$ cat config.mk
export PLATFORM = asap7
export DESIGN_NAME = eeprom_boot_loader
export DESIGN_NICKNAME = d
export VERILOG_FILES = /design/src/rtl/eeprom_boot_loader.sv
export SDC_FILE = /design/constraint.sdc
export NUM_CORES = 1
export LEC_CHECK = 0
export ABC_AREA = 1
export BUFFER_PORTS_ARGS = -buffer_cell BUFx2_ASAP7_75t_R
export CORE_UTILIZATION = 29
export CORNER = WC
export CTS_CLUSTER_SIZE = 25
export DETAILED_ROUTE_END_ITERATION = 10
export HOLD_SLACK_MARGIN = 10.0
export PLACE_DENSITY = 0.52
export SLEW_MARGIN = 20
export SYNTH_ARGS = -nofsm -noshare
export SYNTH_HDL_FRONTEND = slang
export SYNTH_SLANG_ARGS = --single-unit
$ cat constraint.sdc
# times in ps, capacitances in fF
create_clock -name clk -period 498 [get_ports clk]
set_input_delay 24.9 -clock clk [delete_from_list [all_inputs] [get_ports clk]]
set_output_delay 24.9 -clock clk [all_outputs]
set_load 0.5 [all_outputs]
$ cat src/rtl/eeprom_boot_loader.sv
// eeprom_boot_loader: copies a fixed EEPROM image into program RAM after reset while
// holding the CPU in halt. Once the copy is done, it gives the EEPROM reader to CPU
// byte reads.
// Optional feature macro: EEPROM_BOOT_LOADER_CHECKSUM_EN. When defined, the loader
// reads one trailer byte after the image and flags a nonzero 8-bit sum.
//
// state   | meaning
// SYNC    | wait for the reader to go idle (it has no reset and may be mid-read)
// B_REQ   | boot copy: raise strobe
// B_ACK   | boot copy: hold strobe until ready drops, then drop strobe
// B_DATA  | boot copy: wait for ready high, capture byte
// B_WRITE | boot copy: RAM write strobe active, advance counters
// K_REQ   | checksum trailer: raise strobe (checksum build only)
// K_ACK   | checksum trailer: wait for acknowledge
// K_DATA  | checksum trailer: capture byte and compare the sum
// FINISH  | release the CPU and mark boot done
// SERVE   | wait for a CPU read request
// C_REQ   | CPU read: raise strobe
// C_ACK   | CPU read: wait for acknowledge
// C_DATA  | CPU read: capture byte, pulse cpu_ready
// C_GAP   | one idle clk so the requester can drop cpu_request
module eeprom_boot_loader #(
   parameter int unsigned LOAD_LENGTH = 1024,
   parameter logic [10:0] EEPROM_BASE = 11'd0,
   parameter logic [15:0] MEM_BASE    = 16'h0000
) (
   input  logic        clk,
   input  logic        reset,
   output logic [10:0] eeprom_address,
   output logic        eeprom_strobe,
   input  logic        eeprom_ready,
   input  logic [7:0]  eeprom_data,
   output logic [15:0] mem_address,
   output logic [7:0]  mem_data,
   output logic        mem_write_enable,
   output logic        cpu_halt,
   output logic        boot_done,
   input  logic [10:0] cpu_address,
   input  logic        cpu_request,
   output logic [7:0]  cpu_data,
   output logic        cpu_ready,
   output logic        checksum_error
);
   typedef enum logic [3:0] {
      SYNC, B_REQ, B_ACK, B_DATA, B_WRITE,
`ifdef EEPROM_BOOT_LOADER_CHECKSUM_EN
      K_REQ, K_ACK, K_DATA,
`endif
      FINISH, SERVE, C_REQ, C_ACK, C_DATA, C_GAP
   } state_t;

   localparam logic [11:0] LEN = 12'(LOAD_LENGTH);

   state_t      state_q, state_d;
   logic [10:0] addr_q, addr_d;
   logic        strobe_q, strobe_d;
   logic [15:0] mem_addr_q, mem_addr_d;
   logic [7:0]  mem_data_q, mem_data_d;
   logic        mem_we_q, mem_we_d;
   logic        halt_q, halt_d;
   logic        done_q, done_d;
   logic [7:0]  cpu_data_q, cpu_data_d;
   logic        cpu_rdy_q, cpu_rdy_d;
   logic [11:0] count_q, count_d;
`ifdef EEPROM_BOOT_LOADER_CHECKSUM_EN
   logic [7:0]  sum_q, sum_d;
   logic        chk_q, chk_d;
`endif

   // State and output registers; all outputs come straight from flops.
   always_ff @(posedge clk) begin
      if (reset) begin
         state_q    <= SYNC;
         addr_q     <= EEPROM_BASE;
         strobe_q   <= 1'b0;
         mem_addr_q <= MEM_BASE;
         mem_data_q <= 8'h00;
         mem_we_q   <= 1'b0;
         halt_q     <= 1'b1;
         done_q     <= 1'b0;
         cpu_data_q <= 8'h00;
         cpu_rdy_q  <= 1'b0;
         count_q    <= 12'd0;
`ifdef EEPROM_BOOT_LOADER_CHECKSUM_EN
         sum_q      <= 8'h00;
         chk_q      <= 1'b0;
`endif
      end else begin
         state_q    <= state_d;
         addr_q     <= addr_d;
         strobe_q   <= strobe_d;
         mem_addr_q <= mem_addr_d;
         mem_data_q <= mem_data_d;
         mem_we_q   <= mem_we_d;
         halt_q     <= halt_d;
         done_q     <= done_d;
         cpu_data_q <= cpu_data_d;
         cpu_rdy_q  <= cpu_rdy_d;
         count_q    <= count_d;
`ifdef EEPROM_BOOT_LOADER_CHECKSUM_EN
         sum_q      <= sum_d;
         chk_q      <= chk_d;
`endif
      end
   end

   // Next-state and next-output logic for the 4-phase reader handshake.
   always_comb begin
      state_d    = state_q;
      addr_d     = addr_q;
      strobe_d   = strobe_q;
      mem_addr_d = mem_addr_q;
      mem_data_d = mem_data_q;
      mem_we_d   = 1'b0;
      halt_d     = halt_q;
      done_d     = done_q;
      cpu_data_d = cpu_data_q;
      cpu_rdy_d  = 1'b0;
      count_d    = count_q;
`ifdef EEPROM_BOOT_LOADER_CHECKSUM_EN
      sum_d      = sum_q;
      chk_d      = chk_q;
`endif
      unique case (state_q)
         SYNC:    if (eeprom_ready) state_d = B_REQ;
         B_REQ:   begin strobe_d = 1'b1; state_d = B_ACK; end
         B_ACK:   if (!eeprom_ready) begin strobe_d = 1'b0; state_d = B_DATA; end
         B_DATA:  if (eeprom_ready) begin
                     mem_data_d = eeprom_data;
                     mem_addr_d = MEM_BASE + 16'(count_q);
                     mem_we_d   = 1'b1;
                     state_d    = B_WRITE;
                  end
         B_WRITE: begin
                     count_d = count_q + 12'd1;
                     addr_d  = addr_q + 11'd1;
`ifdef EEPROM_BOOT_LOADER_CHECKSUM_EN
                     sum_d   = sum_q + mem_data_q;
                     state_d = (count_q + 12'd1 == LEN) ? K_REQ : B_REQ;
`else
                     state_d = (count_q + 12'd1 == LEN) ? FINISH : B_REQ;
`endif
                  end
`ifdef EEPROM_BOOT_LOADER_CHECKSUM_EN
         K_REQ:   begin strobe_d = 1'b1; state_d = K_ACK; end
         K_ACK:   if (!eeprom_ready) begin strobe_d = 1'b0; state_d = K_DATA; end
         K_DATA:  if (eeprom_ready) begin
                     if (8'(sum_q + eeprom_data) != 8'h00) chk_d = 1'b1;
                     state_d = FINISH;
                  end
`endif
         FINISH:  begin halt_d = 1'b0; done_d = 1'b1; state_d = SERVE; end
         SERVE:   if (cpu_request) begin addr_d = cpu_address; state_d = C_REQ; end
         C_REQ:   begin strobe_d = 1'b1; state_d = C_ACK; end
         C_ACK:   if (!eeprom_ready) begin strobe_d = 1'b0; state_d = C_DATA; end
         C_DATA:  if (eeprom_ready) begin
                     cpu_data_d = eeprom_data;
                     cpu_rdy_d  = 1'b1;
                     state_d    = C_GAP;
                  end
         C_GAP:   state_d = SERVE;
         default: state_d = SYNC;
      endcase
   end

   assign eeprom_address   = addr_q;
   assign eeprom_strobe    = strobe_q;
   assign mem_address      = mem_addr_q;
   assign mem_data         = mem_data_q;
   assign mem_write_enable = mem_we_q;
   assign cpu_halt         = halt_q;
   assign boot_done        = done_q;
   assign cpu_data         = cpu_data_q;
   assign cpu_ready        = cpu_rdy_q;
`ifdef EEPROM_BOOT_LOADER_CHECKSUM_EN
   assign checksum_error   = chk_q;
`else
   assign checksum_error   = 1'b0;
`endif
endmodule

* Yosys cells after proc, flatten, opt, wreduce, memory -nomap -nowiden
Index checks and enable logic that the tools add are counted.
** Storage, ports and cells
- Register bits :: 60
- Memories kept :: 0
- Bits in read-only memories :: 0
- RAM bits :: 0
- Input port bits :: 23
- Bits in latches :: 0
** Operators by class
- Shift operators :: 0
- Reductions and logical operators :: 13
- Eq/ne operators :: 18
- Muxes and demuxes :: 13
- Add/sub/neg operators :: 2
- Multipliers :: 0
- Order comparisons :: 0
- Bitwise logic cells :: 2
- Div/mod/pow operators :: 0
** Operators with widths (count)
- $pmux W4 S10 :: 1
- $mux W4 :: 6
- $pmux W11 S2 :: 1
- $eq A4 B3 Y1 const B :: 4
- $ne A2 B2 Y1 const B :: 7
- $add A12 B1 Y12 const B :: 1
- $eq A12 B11 Y1 const B :: 1
- $eq A4 B4 Y1 const B :: 3
- $add A11 B1 Y11 const B :: 1
- $mux W11 :: 1
- $reduce_or A2 Y1 :: 5
- $eq A4 B2 Y1 const B :: 2
- $reduce_and A2 Y1 :: 4
- $reduce_and A6 Y1 :: 1
- $eq A4 B1 Y1 const B :: 1
- $logic_not A4 Y1 :: 1
- $reduce_bool A2 Y1 :: 2
- $mux W3 :: 1
- $mux W1 :: 2
- $not A1 Y1 :: 2
- $pmux W1 S2 :: 1

* Longest topological paths before layout
Gate-level depths: netlist (run 1).
- Word-level depth :: 4
- Depth in mapped cells :: 10
- Mapped depth without buffers :: 9

* Worst setup path before layout (run 1)
Ideal clock, no wire load.
- Path kind :: register to register
- Start point :: register state_q[1]
- End point :: register mem_addr_q[10] (netlist: mem_address[10])
- Cell stages (with the launch flop) :: 8
- Path slack :: 113.9 ps
- Clock period less this slack :: 384.1 ps
- Library setup time :: 26.9 ps
- Data arrival time :: 357.3 ps
- Path through :: DFFHQNx1 INVx4 NAND2x2 NOR2x2 NAND2x2 BUFx2 OA211x2 BUFx6f
** Between the ends
- Word-level cells in the longest chain between the ends :: 2
** RTL lines
- start: declaration :: line 54 : state_t state_q, state_d;
- start signal: assignment :: line 89 : state_q <= state_d;
- $eq A4 B2 Y1 :: line 124 : unique case (state_q)
- $reduce_and A2 Y1 (no line)
- end signal: assignment :: line 92 : mem_addr_q <= mem_addr_d;
- end: declaration :: line 57 : logic [15:0] mem_addr_q, mem_addr_d;
Every way passes these cells.
A chain may end at the register's enable or synchronous reset.

* Final worst setup path (run 1)
- Start point :: register state_q[3]
- End point :: register addr_q[4] (netlist: eeprom_address[4])
** Between the ends
- Word-level cells in the longest chain between the ends :: 3
- Elaborated cells on any way between the ends :: 6
- Classes of those cells :: eq/ne (3); mux (1); reduce/logical (2)
** RTL lines
- $eq A4 B3 Y1 :: line 124
- $ne A2 B2 Y1 (no line) / $reduce_bool A2 Y1 (equally long branches)
- $reduce_and A2 Y1 (no line)
- end signal: assignment :: line 90 : addr_q <= addr_d;
- end: declaration :: line 55 : logic [10:0] addr_q, addr_d;
Several ways; a longest one is shown, not always the timed one.

==> metrics, run 1 <==
status complete, no violations; final-stage net count just under 500; buffers inserted during post-CTS setup optimization 0; Area Overhead vs Synth 14.58%; Post-Route Setup TNS 0 ps; Inserted Diodes 0; CTS tree built; die area 225.7 um^2; htree depth 3; time the final worst path needs with I/O delays and setup around 440 ps; Peak supply drop between 1500 and 2000 uV; post-route antenna net violation count 0; Core Footprint 164.5 um^2; 1st-iter DRT viols about 40; cell type with the highest aggregate area in the netlist DFFHQNx1; grt total ovfl 0; residual DRC count 0; worst min path class input pin to register; final wirelength about 860 um; startpoint type of the worst setup path register; area share of the largest cell type after synthesis 0.3557; number of placed I/O pins 72; global router's overall resource usage 0.04852; number of buffers inserted by port buffering between 60 and 70; Worst Max-Slew Pin Slew approximately 190 ps; clock sink total 60; leading post-synthesis cells by instance count 68 x INVx1, 63 x NAND2x1, 60 x DFFHQNx1; cell types occupying the most area after synthesis DFFHQNx1 36%, NAND2x1 11%, OA211x2 7.1%, BUFx6f 6.8%, INVx1 6.0%; routed vias 3166; Overall Power 381.5 uW; vias in the first global route 3029; maximum clock path buffer count 2; number of max-slew violations in the final report 0; flip-flop cell with the highest count after synthesis DFFHQNx1; Max Fanout on Critical Path 10; cts repair resizes 0; largest net degree at the start of global routing 42; via count normalized by instance count 5.574; CP arrival 515 ps; area of the mapped netlist roughly 50 um^2; first-pass GRT wire length 1.405 mm; RSZ-0062 raised after global routing false; # fillers 812; setup violators final 0; cts-stage hold buffer count 36; gp weighted congestion 0.5348; Crit path required time 571 ps; count of synthesis-stage warnings from yosys 1; post-detailed-placement half-perimeter wirelength ~620 um; insertion delay of the later-clocked pin in the worst-skew pair just over 90 ps; Power per Cell Area a little under 7000 nW/um^2; worst setup skew after layout 6.124 ps; sequential cell area fraction in the yosys report 0.3557; Critical Path Sink Type register; share of flip-flops with an asynchronous set or reset after synthesis 0; number of detailed-routing iterations run before antenna repair 3; part of the cycle the worst path needs 0.8874; effective utilization at floorplan 0.2991; storage element area 17.50 um^2; Synth Instances 396; number of max-cap violations 0; #FFs+latches synth 60; Placement Rows 47; top achievable clock speed 2263 MHz; WL per Instance 1.507 um; die outline width 15.02 um; most used standard cell by instance count after synthesis INVx1; fraction of layout instances using a drive strength above 1 0.4241; Relative slew margins 0.3920; worst setup path class register to register; leakage 766.0 nW; CTS Root Buffer Type BUFx4; area used by multi-input combinational logic 21.94 um^2; die boundary height 15.02 um; total CTS buffers 9; Syn Area/Cell 0.1242 um^2; count of final hold-check violations 0; clock input transition at the sequential cells of the worst setup and hold paths 32 ps; Distinct cells, synth 30
==> layout by cell type, fill, tap and decap left out, drive strengths merged <==
cell	count
XOR2	2
OA211	30
TIELO	5
AND2	7
OA22	1
AND3	12
AOI221	3
BUF	121
OAI21	12
OR3	2
NAND3	3
NOR2	22
INV	79
AOI21	12
DFFHQN	60
AO21	19
OA21	12
NAND2	71
NOR3	1
==> where the power goes <==
group	total, mW	internal, mW	leakage (nW)	switching (mW)
Clock	0.111	0.0672	43.7	0.0441
Sequential	0.152	0.138	154	0.0142
Combinational	0.118	0.0535	568	0.0640
Total	0.381	0.258	766	0.122
==> path summary, 6_finish.rpt <==
path,end,cells past startpoint,from,slack [ps]
max,eeprom_address[4],9,state_q[3],56
min,eeprom_address[9],5,cpu_address[9],19
max reg2reg,eeprom_address[4],9,state_q[3],56
min reg2reg,count_q[7],1,count_q[7],96
==> state kept, by name, indices dropped and copies added, names as in the netlist <==
register,flops
cpu_data,8
eeprom_address,11
eeprom_strobe,1
state_q,4
mem_write_enable,1
cpu_ready,1
count_q,12
mem_address,12
cpu_halt,1
mem_data,8
boot_done,1
==> final cells by class <==
| class | count | share of cell area |
|---|---|---|
| clock buffer | 13 | 0.03673 |
| clock inverter | 3 | 0.004397 |
| multi-input combinational | 209 | 0.3893 |
| inverter | 76 | 0.06415 |
| tie | 5 | 0.003880 |
| sequential | 60 | 0.3104 |
| timing repair buffer | 108 | 0.1425 |
| tap | 94 | 0.04863 |
==> logic make-up after synthesis <==
family                    after synthesis  synth area share
AOI/OAI and AO/OA                      89            0.2021
DFF                                    60            0.3557
other                                   1         0.0008892
buffers and inverters                 126            0.1974
xor gates and xnor gates                2          0.006817
and+or+nand+nor                       118            0.2371
==> critical path: stages (launching register included) <==
cell	delay (ps)
DFFHQNx1	115
INVx5	30
NOR2x2	25
NAND2x1	17
AO21x1	84
INVx4	35
OAI21x1	24
AO21x1	38
AOI21x1	19
BUFx2	34
==> layer usage <==
metal  routed length, um  vias to the layer above  GRT usage
M7                     0                        -          0
M6                     0                        0          0
M5                    25                        0    0.01773
M4                    93                       30    0.03062
M3                   368                      148    0.08390
M2                   369                     1640     0.1078
M1                     -                     1348          -
==> per-stage QoR <==
step | worst slack [ps] | hold slack [ps] | utilization | std cells | instance area (um^2)
floorplan | 113.9 | 38.12 | - | 400 | 49.37
global placement | 67.79 | 68.11 | 0.3122 | 515 | 51.35
detailed placement | 64.89 | 69.19 | 0.3122 | 515 | 51.35
CTS | 57.34 | 10.31 | 0.3423 | 567 | 56.29
global route | 37.68 | 13.69 | 0.3427 | 568 | 56.37
finish | 56.06 | 18.81 | 0.3427 | 568 | 56.37
Power figures use the tool's default switching activity.
==> run 2, diff against run 1 <==
- CTS_BUF_LIST: default -> BUFx4_ASAP7_75t_R BUFx8_ASAP7_75t_R
- REMOVE_ABC_BUFFERS: default -> 1
==> run 2 against run 1 <==
Total power is 8.6% lower. Die area stayed put. Setup slack better by 16 ps. Core utilization is 0.66 points lower. Sequential share of layout area is 0.61 points higher. Cell count is 0.70% lower. Hold slack worse by 4.6 ps. Routed wire length is 2.2% lower. Sequential cell count stayed put. Largest power group unchanged.
==> metrics, run 2 (same netlist as run 1, synthesis figures left out) <==
CTS tree built; storage element area 17.50 um^2; routed vias 3087; post-detailed-placement half-perimeter wirelength 633.3 um; smallest hold slack 14.23 ps; post-route antenna net violation count 0; global router's overall resource usage 0.04776; CTS Root Buffer Type BUFx4; worst min path class input pin to register; final design utilization 0.3361; WL per Instance 1.484 um; leakage 735.8 nW; worst setup path class register to register; grt total ovfl 0; clock input transition at the sequential cells of the worst setup and hold paths between 30 and 40 ps; non-filler instance count after layout roughly 560; Crit. Startpoint state_q[1]; most frequent standard cell in the layout excluding fill and tap cells BUFx2; Worst Max-Slew Pin Slew between 100 and 150 ps; startpoint type of the worst setup path register; commonest non-fill, non-tap cells in the layout 102 x BUFx2, 67 x INVx1, 63 x NAND2x1; number of max-cap violations 0; clock sink total 60; status complete, no violations; slack of the worst reg-to-reg path 73 ps; residual DRC count 0; buffers inserted during post-CTS setup optimization 0; insertion delay of the later-clocked pin in the worst-skew pair about 90 ps; fraction of layout instances using a drive strength above 1 0.4191; via count normalized by instance count 5.473; Max Fanout on Critical Path 31; number of max-slew violations in the final report 0; CP arrival slightly above 500 ps; instance count after placement with tap cells included a little over 500; first-pass GRT wire length 1.389 mm; setup violators final 0; worst setup skew after layout 6.394 ps; effective utilization at floorplan 0.2991; Relative slew margins 0.5701; Area Overhead vs Synth 12.36%; final wirelength 837 um; die area about 230 um^2; Power per Cell Area 6308 nW/um^2; Crit path required time 581 ps; termination of the worst setup path mem_address[5]; final-stage net count 488; instance area at placement 51.35 um^2; Critical Path Sink Type register; Peak supply drop 1402 uV; Core Footprint 164.5 um^2; top achievable clock speed approximately 2400 MHz; final std cell area, no fill 55.27 um^2; final worst slack 72.56 ps; gp weighted congestion 0.5084; area used by multi-input combinational logic roughly 22 um^2; number of placed I/O pins just over 70; Setup Slack @ Placement 73.86 ps; Inserted Diodes 0; number of detailed-routing iterations run before antenna repair 4; Hold Path Stages 5; RSZ-0062 raised after global routing false; cts repair resizes 0; # fillers 847; worst reg2reg path startpoint state_q[1]; vias in the first global route 3061; part of the cycle the worst path needs 0.8543; htree depth 3; Overall Power between 300 and 400 uW; maximum clock path buffer count 2; end of the worst register-to-register path mem_address[5]; die boundary height 15.02 um; Placement Rows 47; origin of the worst min-delay path cpu_address[4]; die outline width between 15 and 20 um; 1st-iter DRT viols 55; cts-stage hold buffer count 31; time the final worst path needs with I/O delays and setup roughly 430 ps; Post-Route Setup TNS 0 ps; Worst Reg-to-Reg Cells 7; number of buffers inserted by port buffering 66; largest net degree at the start of global routing 32; total CTS buffers 9; count of final hold-check violations 0
run 2: cell count changes in the layout (fill, tap and decap cells not counted), moves of 2 or more:
cell    before  now
INVx2        3    5
BUFx2      106  102
BUFx4        9   11
INVx4        3    5
INVx3        4    2
BUFx24       2    0
run 2: final cells by class:
class,count,share of cell area
clock buffer,12,0.02348
clock inverter,4,0.005276
inverter,76,0.06542
multi-input combinational,209,0.3970
sequential,60,0.3165
tap,94,0.04959
tie,5,0.003957
timing repair buffer,104,0.1387
run 2: worst min-delay path by stage:
stage / slack, ps / end
floorplan: 16 / eeprom_address[4]
global placement: 69 / eeprom_address[8]
detailed placement: 69 / eeprom_address[8]
CTS: 11 / eeprom_address[3]
global route: 10 / eeprom_address[4]
finish: 14 / eeprom_address[4]
run 2: power by group:
| group | switching, mW | internal (mW) |
|---|---|---|
| clock | 0.0413 | 0.0385 |
| sequential | 0.0149 | 0.138 |
| combinational | 0.0628 | 0.0525 |
| total | 0.119 | 0.229 |
run 2: per-layer routing:
metal / vias to the layer above / part of all wire / GRT usage / routed length (um)
M6: 0 / 0 / 0 / 0
M2: 1580 / 0.44 / 0.1065 / 367
M5: 0 / 0.044 / 0.02063 / 37
M4: 40 / 0.088 / 0.02575 / 74
M3: 127 / 0.43 / 0.08337 / 357
M7: - / 0 / 0 / 0
M1: 1340 / - / - / -
run 2: worst max-delay path, cell delays in order, from the launching register on:
cell      delay (ps)
DFFHQNx1         122
INVx4             33
NAND2x2           37
NOR2x2            27
NAND2x2           48
BUFx6f            65
NAND2x1           20
OA211x2           56
==> run 3, diff against run 2 <==
==> constraint.sdc (replaced) <==
# times in ps, capacitances in fF
create_clock -name clk -period 498 [get_ports clk]
set_input_delay 74.7 -clock clk [delete_from_list [all_inputs] [get_ports clk]]
set_output_delay 74.7 -clock clk [all_outputs]
set_load 0.5 [all_outputs]
==> run 3 against run 2 <==
Total power shrank 2.4%. First-iteration DRC count rose by 42%. Core utilization is 1.5 points lower. Critical endpoint unchanged. Sequential cell count unchanged. Setup slack improved by 2.4 ps. Non-clock buffer count fell by 31. Register-to-register slack better by 2 ps. Combinational power hardly changed. Via count decreased by 3.1%. Global-route usage barely moved.
==> metrics, run 3 (same netlist as run 1, synthesis figures left out) <==
status complete, no violations; CTS tree built; top achievable clock speed 2364 MHz; commonest non-fill, non-tap cells in the layout 71 x BUFx2, 67 x INVx1, 63 x NAND2x1; number of placed I/O pins 72; count of buffer and inverter cells on the critical path 2; via count normalized by instance count ~5.6; worst setup path class register to register; RSZ-0062 raised after global routing false; global router's overall resource usage 0.04768; Post-Route Setup TNS 0 ps; number of max-slew violations in the final report 0; # fillers slightly above 800; internal power contribution 221.5 uW; most frequent standard cell in the layout excluding fill and tap cells BUFx2; Inserted Diodes 0; 1st-iter DRT viols between 70 and 80; number of buffers inserted by port buffering 66; worst-path cell with the longest stage delay DFFHQNx1; effective utilization at floorplan 0.2991; Max Fanout on Critical Path 31; Crit path required time between 500 and 600 ps; Placement Rows 47; maximum clock path buffer count 2; most frequent cell on the critical path NAND2x2; time the final worst path needs with I/O delays and setup 423.0 ps; CP arrival between 500 and 600 ps; number of max-cap violations 0; final-stage net count 457; post-route antenna net violation count 0; Power per Cell Area approximately 6400 nW/um^2; first-pass GRT wire length 1.379 mm; part of the cycle the worst path needs 0.8495; die area 225.7 um^2; vias in the first global route between 2000 and 3000; Core Footprint 164.5 um^2; instance count after placement with tap cells included 517; total net switching power roughly 120 uW; power share of the sequential group 0.449; gp weighted congestion 0.5115; final wirelength 833 um; clock sink total 60; routed vias between 2000 and 3000; leakage 703.7 nW; buffers inserted during post-CTS setup optimization 0; total CTS buffers 9; die boundary height 15.02 um; Critical Path Sink Type register; Worst Max-Slew Pin Slew roughly 130 ps; WL per Instance 1.563 um; Clk network pwr share 0.219; insertion delay of the later-clocked pin in the worst-skew pair 91 ps; largest net degree at the start of global routing 32; cts-stage hold buffer count 0; residual DRC count 0; final design utilization 0.3215; post-detailed-placement half-perimeter wirelength 633.7 um; cell type group with the largest total delay on the critical path simple AND/OR/NAND/NOR gates; startpoint type of the worst setup path register; non-filler instance count after layout 533; htree depth 3; setup violators final 0; ordered cell list for the critical path INVx4, NAND2x2, NOR2x2, NAND2x2, BUFx6f, NAND2x1, OA211x2; die outline width 15.02 um; clock input transition at the sequential cells of the worst setup and hold paths approximately 30 ps; Relative slew margins 0.5928; worst setup skew after layout 5.977 ps; number of detailed-routing iterations run before antenna repair 3; fraction of layout instances using a drive strength above 1 0.3781; worst min path class input pin to register; grt total ovfl 0; sw frac 0.3470; Peak supply drop 1362 uV; cts repair resizes 0; maximum cell stage delay along the critical path about 120 ps; count of final hold-check violations 0; Area Overhead vs Synth 7.498%; relative contribution of combinational cells to total power 0.331; CTS Root Buffer Type BUFx4
## run 3: changes by cell type in the layout (fill, tap and decap cells not counted), sizes merged
cell	previous run	this run
BUF	116	84
INV	80	81
## run 3: power groups by stage
| stage | Clock [mW] | Combinational, mW | Sequential (mW) |
|---|---|---|---|
| 6_report | 0.0746 | 0.113 | 0.153 |
| 5_1_grt | 0.0807 | 0.120 | 0.154 |
| 4_1_cts | 0.0766 | 0.114 | 0.153 |
| 3_5_place_dp | 0 | 0.114 | 0.158 |
| 3_3_place_gp | 0 | 0.113 | 0.158 |
| 2_1_floorplan | 0 | 0.0916 | 0.156 |
## run 3: layout make-up
class                   instances  area (um^2)  area share
flip-flops and latches         60        17.50      0.3309
multi-input cells             209        21.94      0.4149
well taps                      94        2.741     0.05183
tie cells                       5       0.2187    0.004136
repair buffers                 73        5.409      0.1023
clock inverters                 5       0.3353    0.006341
inverters                      76        3.616     0.06838
clock buffers                  11        1.123     0.02123
## run 3: layer usage
metal | wire [um] | part of all wire | track usage
M7 | 0 | 0 | 0
M6 | 0 | 0 | 0
M5 | 40 | 0.048 | 0.02226
M4 | 64 | 0.077 | 0.02523
M3 | 354 | 0.42 | 0.08028
M2 | 373 | 0.45 | 0.1087
## run 3: tightest hold or removal path: stages
cell	delay [ps]
BUFx2	24
NAND2x1	18
AOI21x1	16
## run 3: worst paths after layout
check                    startpoint           endpoint  slack (ps)  cells after the start
setup / recovery         state_q[1]     mem_address[5]          75                      7
hold / removal       cpu_address[8]  eeprom_address[8]          20                      3
setup reg to reg         state_q[1]     mem_address[5]          75                      7
hold reg to reg   eeprom_address[7]  eeprom_address[7]          91                      1
## run 3: per-stage QoR
stage	hold slack [ps]	power (mW)	worst slack (ps)	instance area [um^2]
detailed placement	88.15	0.2711	75.07	51.42
CTS	16.01	0.3438	73.57	52.88
finish	20.25	0.3402	74.97	52.88
global placement	92.48	0.2708	79.69	51.42
global route	12.50	0.3547	60.02	52.88
floorplan	66.02	0.2479	79.62	43.26
